===== src/rtl/escaner_teclado_pkg.sv =====
// Shared definitions for the keypad scanner.
//   - estado_e  : debounce FSM state encoding
//   - barrido_e : classification of one full 4-column sweep
//   - KeyW      : width of a key code (fila*4 + columna)
//   - col_drive : active-low one-hot column pattern for a column index
package escaner_teclado_pkg;

  localparam int unsigned KeyW    = 4;
  localparam int unsigned NumCols = 4;
  localparam int unsigned NumRows = 4;

  typedef enum logic [1:0] {
    StIdle    = 2'd0,
    StConfirm = 2'd1,
    StHeld    = 2'd2,
    StRelease = 2'd3
  } estado_e;

  typedef enum logic [1:0] {
    SweepNone   = 2'd0,
    SweepSingle = 2'd1,
    SweepMulti  = 2'd2
  } barrido_e;

  localparam logic [3:0] ColPat0 = 4'b1110;
  localparam logic [3:0] ColPat1 = 4'b1101;
  localparam logic [3:0] ColPat2 = 4'b1011;
  localparam logic [3:0] ColPat3 = 4'b0111;

  function automatic logic [3:0] col_drive(input logic [1:0] col);
    logic [3:0] pat;
    unique case (col)
      2'd0:    pat = ColPat0;
      2'd1:    pat = ColPat1;
      2'd2:    pat = ColPat2;
      default: pat = ColPat3;
    endcase
    return pat;
  endfunction

endpackage


===== src/rtl/escaner_teclado_sincronizador_filas.sv =====
// Two-flop synchronizer for the asynchronous, active-low keypad rows.
// Reset value is all-ones so that rows read as "no key" while in reset.
//   clk_i    : system clock
//   rst_i    : asynchronous active-high reset
//   filas_i  : raw row inputs (asynchronous)
//   filas_o  : synchronized rows
module sincronizador_filas #(
  parameter int unsigned Width = 4
) (
  input  logic             clk_i,
  input  logic             rst_i,
  input  logic [Width-1:0] filas_i,
  output logic [Width-1:0] filas_o
);

  logic [Width-1:0] meta_q;
  logic [Width-1:0] sync_q;

  always_ff @(posedge clk_i or posedge rst_i) begin
    if (rst_i) begin
      meta_q <= '1;
      sync_q <= '1;
    end else begin
      meta_q <= filas_i;
      sync_q <= meta_q;
    end
  end

  assign filas_o = sync_q;

endmodule


===== src/rtl/escaner_teclado.sv =====
// 4x4 keypad scanner with sweep-level debouncing.
//   Clk         : system clock, rising edge
//   Rst         : asynchronous active-high reset
//   Columnas    : column drive, active-low one-hot, each held SCAN_TICKS cycles
//   Filas       : row sense, active-low, asynchronous
//   Tecla       : code of last accepted key (fila*4 + columna), kept after release
//   TeclaValida : one-cycle strobe per accepted press
//   Presionada  : high while the accepted key is held
module escaner_teclado
  import escaner_teclado_pkg::*;
#(
  parameter int unsigned SCAN_TICKS     = 100_000,
  parameter int unsigned DEBOUNCE_SCANS = 4
) (
  input  logic            Clk,
  input  logic            Rst,
  output logic [3:0]      Columnas,
  input  logic [3:0]      Filas,
  output logic [KeyW-1:0] Tecla,
  output logic            TeclaValida,
  output logic            Presionada
);

  localparam int unsigned     TickW     = (SCAN_TICKS > 1) ? $clog2(SCAN_TICKS) : 1;
  localparam logic [TickW-1:0] TickLast = TickW'(SCAN_TICKS - 1);
  localparam logic [3:0]      DebTarget = 4'(DEBOUNCE_SCANS);

  logic [3:0] filas_sync;

  sincronizador_filas #(
    .Width(4)
  ) u_sincronizador_filas (
    .clk_i  (Clk),
    .rst_i  (Rst),
    .filas_i(Filas),
    .filas_o(filas_sync)
  );

  // ---------------------------------------------------------------------------
  // Column scan and sweep classification
  // ---------------------------------------------------------------------------
  logic [TickW-1:0] tick_q, tick_d;
  logic [1:0]       col_q, col_d;
  logic [1:0]       hits_q, hits_d;       // 0, 1, or 2 meaning "two or more"
  logic [KeyW-1:0]  code_acc_q, code_acc_d;
  logic             sweep_done_q, sweep_done_d;
  barrido_e         clase_q, clase_d;
  logic [KeyW-1:0]  sweep_code_q, sweep_code_d;

  logic [1:0]       hits_n;
  logic [KeyW-1:0]  code_n;

  always_comb begin
    tick_d       = tick_q + 1'b1;
    col_d        = col_q;
    hits_d       = hits_q;
    code_acc_d   = code_acc_q;
    sweep_done_d = 1'b0;
    clase_d      = clase_q;
    sweep_code_d = sweep_code_q;
    hits_n       = hits_q;
    code_n       = code_acc_q;

    if (tick_q == TickLast) begin
      tick_d = '0;
      col_d  = col_q + 2'd1;

      // Merge this column's low rows into the running sweep tally.
      for (int r = 0; r < 4; r++) begin
        if (!filas_sync[r]) begin
          if (hits_n == 2'd0) code_n = {2'(r), col_q};
          if (hits_n != 2'd2) hits_n = hits_n + 2'd1;
        end
      end

      if (col_q == 2'd3) begin
        sweep_done_d = 1'b1;
        sweep_code_d = code_n;
        clase_d      = (hits_n == 2'd0) ? SweepNone :
                       (hits_n == 2'd1) ? SweepSingle : SweepMulti;
        hits_d       = '0;
        code_acc_d   = '0;
      end else begin
        hits_d     = hits_n;
        code_acc_d = code_n;
      end
    end
  end

  always_ff @(posedge Clk or posedge Rst) begin
    if (Rst) begin
      tick_q       <= '0;
      col_q        <= '0;
      hits_q       <= '0;
      code_acc_q   <= '0;
      sweep_done_q <= 1'b0;
      clase_q      <= SweepNone;
      sweep_code_q <= '0;
    end else begin
      tick_q       <= tick_d;
      col_q        <= col_d;
      hits_q       <= hits_d;
      code_acc_q   <= code_acc_d;
      sweep_done_q <= sweep_done_d;
      clase_q      <= clase_d;
      sweep_code_q <= sweep_code_d;
    end
  end

  // ---------------------------------------------------------------------------
  // Debounce FSM, evaluated once per sweep (cycle after the column-3 sample)
  // ---------------------------------------------------------------------------
  estado_e         estado_q, estado_d;
  logic [KeyW-1:0] cand_q, cand_d;
  logic [3:0]      cnt_q, cnt_d;
  logic [3:0]      rcnt_q, rcnt_d;
  logic [KeyW-1:0] tecla_q, tecla_d;
  logic            valida_q, valida_d;
  logic            pres_q, pres_d;

  logic es_single;
  logic es_none;

  assign es_single = (clase_q == SweepSingle);
  assign es_none   = (clase_q == SweepNone);

  always_comb begin
    estado_d = estado_q;
    cand_d   = cand_q;
    cnt_d    = cnt_q;
    rcnt_d   = rcnt_q;
    tecla_d  = tecla_q;
    valida_d = 1'b0;
    pres_d   = pres_q;

    if (sweep_done_q) begin
      unique case (estado_q)
        StIdle: begin
          if (es_single) begin
            cand_d = sweep_code_q;
            if (DebTarget == 4'd1) begin
              estado_d = StHeld;
              tecla_d  = sweep_code_q;
              valida_d = 1'b1;
              pres_d   = 1'b1;
              cnt_d    = '0;
            end else begin
              estado_d = StConfirm;
              cnt_d    = 4'd1;
            end
          end
        end
        StConfirm: begin
          if (es_single && (sweep_code_q == cand_q)) begin
            if (cnt_q + 4'd1 == DebTarget) begin
              estado_d = StHeld;
              tecla_d  = cand_q;
              valida_d = 1'b1;
              pres_d   = 1'b1;
              cnt_d    = '0;
            end else begin
              cnt_d = cnt_q + 4'd1;
            end
          end else begin
            estado_d = StIdle;
            cnt_d    = '0;
          end
        end
        StHeld: begin
          // SINGLE or MULTI here is rollover: keep holding, no new strobe.
          if (es_none) begin
            if (DebTarget == 4'd1) begin
              estado_d = StIdle;
              pres_d   = 1'b0;
              rcnt_d   = '0;
            end else begin
              estado_d = StRelease;
              rcnt_d   = 4'd1;
            end
          end
        end
        StRelease: begin
          if (es_none) begin
            if (rcnt_q + 4'd1 == DebTarget) begin
              estado_d = StIdle;
              pres_d   = 1'b0;
              rcnt_d   = '0;
            end else begin
              rcnt_d = rcnt_q + 4'd1;
            end
          end else begin
            estado_d = StHeld;
            rcnt_d   = '0;
          end
        end
        default: begin
          estado_d = StIdle;
          cnt_d    = '0;
          rcnt_d   = '0;
        end
      endcase
    end
  end

  always_ff @(posedge Clk or posedge Rst) begin
    if (Rst) begin
      estado_q <= StIdle;
      cand_q   <= '0;
      cnt_q    <= '0;
      rcnt_q   <= '0;
      tecla_q  <= '0;
      valida_q <= 1'b0;
      pres_q   <= 1'b0;
    end else begin
      estado_q <= estado_d;
      cand_q   <= cand_d;
      cnt_q    <= cnt_d;
      rcnt_q   <= rcnt_d;
      tecla_q  <= tecla_d;
      valida_q <= valida_d;
      pres_q   <= pres_d;
    end
  end

  assign Columnas    = col_drive(col_q);
  assign Tecla       = tecla_q;
  assign TeclaValida = valida_q;
  assign Presionada  = pres_q;

endmodule


===== config.mk =====
export PLATFORM = ihp-sg13g2
export DESIGN_NAME = escaner_teclado
export DESIGN_NICKNAME = d
export VERILOG_FILES = /design/src/rtl/escaner_teclado_pkg.sv /design/src/rtl/escaner_teclado_sincronizador_filas.sv /design/src/rtl/escaner_teclado.sv
export SDC_FILE = /design/constraint.sdc
export NUM_CORES = 1
export LEC_CHECK = 0
export ABC_AREA = 1
export BUFFER_PORTS_ARGS = -buffer_cell sg13g2_buf_2
export CORE_ASPECT_RATIO = 0.8
export CORE_MARGIN = 22
export CORE_UTILIZATION = 30
export DETAILED_ROUTE_END_ITERATION = 7
export GPL_TIMING_DRIVEN = 0
export SLEW_MARGIN = 10
export SYNTH_ARGS = -nofsm -noshare
export SYNTH_HDL_FRONTEND = slang
export SYNTH_HIERARCHICAL = 1
export SYNTH_SLANG_ARGS = --single-unit

===== constraint.sdc =====
create_clock -name Clk -period 1.83 [get_ports Clk]
set_clock_uncertainty 0.1 [all_clocks]
set_input_delay 0.183 -clock Clk [delete_from_list [all_inputs] [get_ports Clk]]
set_output_delay 0.183 -clock Clk [all_outputs]
set_load 0.02 [all_outputs]

## Word level (Yosys, flattened, before mapping)

Cells that the tools add are included.

- Shift-type cells: 0
- $mul: 0
- Equality and inequality tests: 24
- Bitwise gates (word level): 0
- Reductions and logical operators: 19
- Add/subtract/negate cells: 8
- Div/mod/pow operators: 0
- Mux-type cells: 53
- Magnitude comparators: 0

Operators with widths:

| cell | count |
|---|---|
| 4-bit 2-to-1 mux | 16 |
| 2-bit 2-to-1 mux | 21 |
| 2-bit inequality test, second input constant | 10 |
| 17-bit by 1-bit adder with 17-bit output, second input constant | 1 |
| 17-bit == test, second input constant | 1 |
| 17-bit 2-to-1 mux | 1 |
| 2-bit zero test | 8 |
| 4-bit one-hot mux with 2 select lines | 2 |
| 4-bit one-hot mux with 3 select lines | 1 |
| 2-bit by 1-bit adder with 2-bit output, second input constant | 5 |
| 1-bit 2-to-1 mux | 10 |
| 3-bit AND reduction | 3 |
| 4-bit by 1-bit adder with 4-bit output, second input constant | 2 |
| 2-bit by 1-bit == test with 1-bit output, second input constant | 4 |
| 2-bit == test, second input constant | 4 |
| 4-bit by 3-bit == test with 1-bit output, second input constant | 2 |
| 2-bit one-hot mux with 4 select lines | 1 |
| 3-bit inequality test, second input constant | 2 |
| 6-bit AND reduction | 1 |
| 2-bit nonzero test | 3 |
| 5-bit AND reduction | 1 |
| 4-bit == test | 1 |
| 4-bit AND reduction | 1 |
| 1-bit one-hot mux with 2 select lines | 1 |
| 2 further kinds | 2 |

- Bits in writable memories: 0
- Bits in registers: 60
- Output and inout port bits: 10
- Bits in read-only memories: 0
- Latch bits: 0
- Memories: 0
- Logic and storage cells: 120
- Bits of input ports: 6

## Logic depth before layout (Yosys ltp)

- Word-level depth: 19
- Gate-level depth with buffers: 15
- Mapped depth without buffers: 15

## Hierarchy

The synthesis kept the hierarchy.

By module, submodules not included:

| module | instances | seq. area each (um^2) | cells an instance | area each (um^2) |
|---|---|---|---|---|
| escaner_teclado | 1 | 2547.4 | 321 | 4837.1 |
| sincronizador_filas | 1 | 391.9 | 17 | 457.2 |

## Worst setup path after synthesis

No wires, ideal clock.

- Kind: reg-to-reg
- From: register tick_q[0]
- To: register tick_q[16]
- Data arrival time: 1.315 ns
- Required time: 1.611 ns
- Slack: 0.296 ns
- Library setup time: 0.119 ns
- Clock period less this slack: 1.534 ns
- Buffers on the path: 0
- Stages on the path, launching flop included: 10
- Path through: dfrbpq_1 -> nand2_2 -> nor3_2 -> nand4_1 -> nor3_2 -> nand4_1 -> nor3_2 -> nand3_1 -> nand2_1 -> nor2b_2

- Cells in the longest elaborated chain, start to end: 2
- Elaborated cells on any way between the ends: 3
- Those cells by class: 1 x add/sub; 1 x eq/ne; 1 x mux

RTL lines:

| what | line | RTL |
|---|---|---|
| start, declared | escaner_teclado.sv:42 | `logic [TickW-1:0] tick_q, tick_d;` |
| start signal, assigned | escaner_teclado.sv:100 | `tick_q <= tick_d;` |
| 17-bit by 1-bit adder with 17-bit output or 17-bit == test (tied branches) | escaner_teclado.sv:54, escaner_teclado.sv:64 |  |
| 17-bit 2-to-1 mux * | escaner_teclado.sv:64 | `if (tick_q == TickLast) begin` |
| via tick_d[16] | escaner_teclado.sv:42 |  |

Mark *: on every way through the listed nets, which the timed path passes. The rest lies on a longest branch.
A chain may end at the register's enable or synchronous reset.

## Worst setup path in the final report

- From: register tick_q[0]
- To: register tick_q[8]

Same word-level chain as after synthesis.

==> results.sh <==
export IMPL_finalNetCount=404
export IMPL_drive_above_1_share=0.123
export IMPL_metal2_routed_length_um=4090
export IMPL_postSynthRegisterBits=60
export IMPL_syn_num_nets=344
export IMPL_final_report_max_slew_violation_count=0
export IMPL_worst_endpoint_arrival_ps=1770
export IMPL_tapCellCount=0
export IMPL_vdd_ir_drop_worst_uv=15900
export IMPL_clkSlewWorstSetupHoldPaths_ps=30
export IMPL_dpl_instance_area_um2=5490
export IMPL_max_slew_margin_rel=0.853
export IMPL_die_area_um2=31300
export IMPL_finalHoldViolations=0
export IMPL_vias_per_cell=5.98
export IMPL_post_synth_instance_area_um2=5290
export IMPL_seqCellArea_um2=2940
export IMPL_fin_total_pwr_mw=3.62
export IMPL_utilization=0.371
export IMPL_clock_path_buffers=2
export IMPL_effective_utilization_at_floorplan=0.305
export IMPL_detail_route_first_pass_iterations=4
export IMPL_synth_distinct_cells=25
export IMPL_remaining_drc_errors=0
export IMPL_worstPathRequired_ps=1900
export IMPL_synth_yosys_seq_area_share=0.555
export IMPL_actual_slew_at_the_worst_max_slew_pin_ps=368
export IMPL_antenna_left=0
export IMPL_row_count=31
export IMPL_maxCapViolCount=0
export IMPL_wl_um=8180
export IMPL_grt_ovfl_total=0
export IMPL_fmaxAchievable_ghz=0.588
export IMPL_grt_pass1_vias=2352
export IMPL_via_count=2392
export IMPL_drtIter0Drc=185
export IMPL_yosys_warnings=4
export IMPL_gr_usage_all_layers=0.0372
export IMPL_cts_sinks=60
export IMPL_pin_count=16
export IMPL_metal3WireLength_um=3850
export IMPL_critical_path_peak_fanout=3
export IMPL_syn_instance_count=338
export IMPL_worstSetupPathType="reg2reg"
export IMPL_largest_net_degree_at_the_start_of_global_routing=17
export IMPL_tns_ps=0
export IMPL_fillers=1100
export IMPL_cts_made_buffers=17
export IMPL_antenna_violations_before_repair=0
export IMPL_finalSetupViolCount=0
export IMPL_synth_ff_type="sg13g2_dfrbpq_1"
export IMPL_post_route_cell_area_um2=6440
export IMPL_min_period_over_period=0.930
export IMPL_post_synth_cell_area_avg_um2=15.7
export IMPL_pins_over_their_fanout_limit=1
export IMPL_setup_worst_path_end_class="flip-flop"
export IMPL_die_width_um=193
export IMPL_clk_root_buffer_cell="sg13g2_buf_8"
export IMPL_clk_latency_worst_skew_pair_ps=290
export IMPL_flow_area_growth_from_synthesis_pct=21.7
export IMPL_clock_tree_htree_level_count=4
export IMPL_power_per_cell_area_nw_per_um2=563
export IMPL_min_delay_path_class="in2async"
export IMPL_grt_pass1_wl_um=13400
export IMPL_gpl_final_weighted_congestion=0.478
export IMPL_post_drt_wl_per_cell_um=20.4
export IMPL_min_tclk_post_route_ps=1700
export IMPL_cts_tree="done"
export IMPL_core_area_um2=17400
export IMPL_placement_io_buffers=15
export IMPL_hpwl_um=5860
export IMPL_status="finished, violations left"
export IMPL_static_leakage_nw=722
export IMPL_multi_input_gate_area_in_the_final_layout_um2=1980
export IMPL_wl_metal4_um=238
export IMPL_worst_hold_slack_ps=71.1
export IMPL_failed_checks="max-fanout violations"
export IMPL_die_height_um=163
export IMPL_launching_element_type_of_the_critical_path="flip-flop"
export IMPL_antenna_cells=0
path summary, 6_finish.rpt:
path	start	endpoint	slack (ps)	depth (start not counted)
max	tick_q[0]	tick_q[8]	130	15
min	Rst	u_sincronizador_filas/filas_o[3]	70	2
max reg2reg	tick_q[0]	tick_q[8]	130	15
min reg2reg	u_sincronizador_filas/meta_q[1]	u_sincronizador_filas/filas_o[1]	90	0
max in group asynchronous	Rst	tick_q[11]	820	5
min in group Clk	u_sincronizador_filas/meta_q[1]	u_sincronizador_filas/filas_o[1]	90	0
cells in the final DEF, fill, tap and decap left out, types with 3 or more instances in the layout:
master	count
sg13g2_a21oi_1	13
sg13g2_buf_2	15
sg13g2_inv_2	9
sg13g2_xnor2_1	11
sg13g2_and2_1	3
sg13g2_xor2_1	4
sg13g2_a22oi_1	3
sg13g2_dlygate4sd3_1	4
sg13g2_nor4_1	10
sg13g2_dfrbpq_1	60
sg13g2_nor3_2	4
sg13g2_nor3_1	11
sg13g2_nand2_1	51
sg13g2_nand3_1	16
sg13g2_nor2_1	31
sg13g2_buf_1	24
sg13g2_nand4_1	10
sg13g2_inv_1	61
sg13g2_buf_16	16
sg13g2_mux2_1	5
sg13g2_o21ai_1	27
power by group:
group	total [mW]	internal, mW	switching [mW]
registers	1.77	1.77	0.00145
logic	0.0577	0.0189	0.0387
clock network	1.80	1.31	0.483
total	3.62	3.10	0.523
through the flow:
stage | worst slack [ps] | cells
after floorplan | 296 | 338
after global placement | -35.8 | 353
after detailed placement | 20.8 | 361
after CTS | 66.3 | 387
after global routing | -65.1 | 400
final | 129 | 400
cell type report:
class | instances | share of cell area
flip-flops and latches | 60 | 0.456
plain buffers | 2 | 0.00225
clock inverters | 4 | 0.00338
multi-input cells | 210 | 0.307
repair buffers | 41 | 0.0561
clock buffers | 17 | 0.116
inverters | 66 | 0.0583
worst max-delay path, stage by stage, from the launching register on:
cell,delay [ps]
sg13g2_dfrbpq_1,210
sg13g2_nand2_2,90
sg13g2_nor3_2,150
sg13g2_nand4_1,200
sg13g2_buf_1,110
sg13g2_buf_1,60
sg13g2_buf_1,60
sg13g2_buf_1,60
sg13g2_buf_1,70
sg13g2_buf_1,70
sg13g2_buf_1,60
sg13g2_buf_1,70
sg13g2_buf_1,80
sg13g2_nor2_1,90
sg13g2_nor2_1,50
sg13g2_nor2_1,50
per-layer routing:
layer | track usage | share of wire
Metal2 | 0.0881 | 0.50
Metal3 | 0.0635 | 0.47
Metal4 | 0 | 0.029
Metal5 | 0 | 0
what timing repair did:
| item | 4_1_cts | 5_1_grt |
|---|---|---|
| endpoints found under the hold margin | 4 | 0 |
| setup buffers | 1 | 13 |
| cloned | 0 | 0 |
| setup endpoints to repair | 5 | 11 |
| pin swaps | 1 | 4 |
| hold buffers | 4 | 0 |
| resized for setup | 1 | 2 |
cell families after synthesis:
group,count (synthesis),synth area share
mux,5,0.0171
buf+inv,68,0.0737
flops,60,0.555
xor+xnor,15,0.0411
compound gates,44,0.0771
simple gates,146,0.236
cells in the mapped netlist (9+ instances only):
cell type / count / area, um2
sg13g2_inv_2: 9 / 65.3
sg13g2_xnor2_1: 11 / 160
sg13g2_nand4_1: 10 / 109
sg13g2_nand3_1: 16 / 145
sg13g2_dfrbpq_1: 60 / 2940
sg13g2_nor2_1: 32 / 232
sg13g2_a21oi_1: 13 / 118
sg13g2_o21ai_1: 27 / 245
sg13g2_inv_1: 57 / 310
sg13g2_nor4_1: 10 / 109
sg13g2_nor3_1: 12 / 109
sg13g2_nand2_1: 51 / 370
registers in the layout, indices dropped and copies added (netlist names):
| name | cells |
|---|---|
| Presionada | 1 |
| Tecla | 4 |
| TeclaValida | 1 |
| cand_q | 4 |
| clase_q | 2 |
| cnt_q | 4 |
| code_acc_q | 4 |
| col_q | 2 |
| estado_q | 2 |
| hits_q | 2 |
| rcnt_q | 4 |
| sweep_code_q | 4 |
| sweep_done_q | 1 |
| tick_q | 17 |
| u_sincronizador_filas/filas_o | 4 |
| u_sincronizador_filas/meta_q | 4 |
Note: power is estimated with default switching activity, not from simulation.
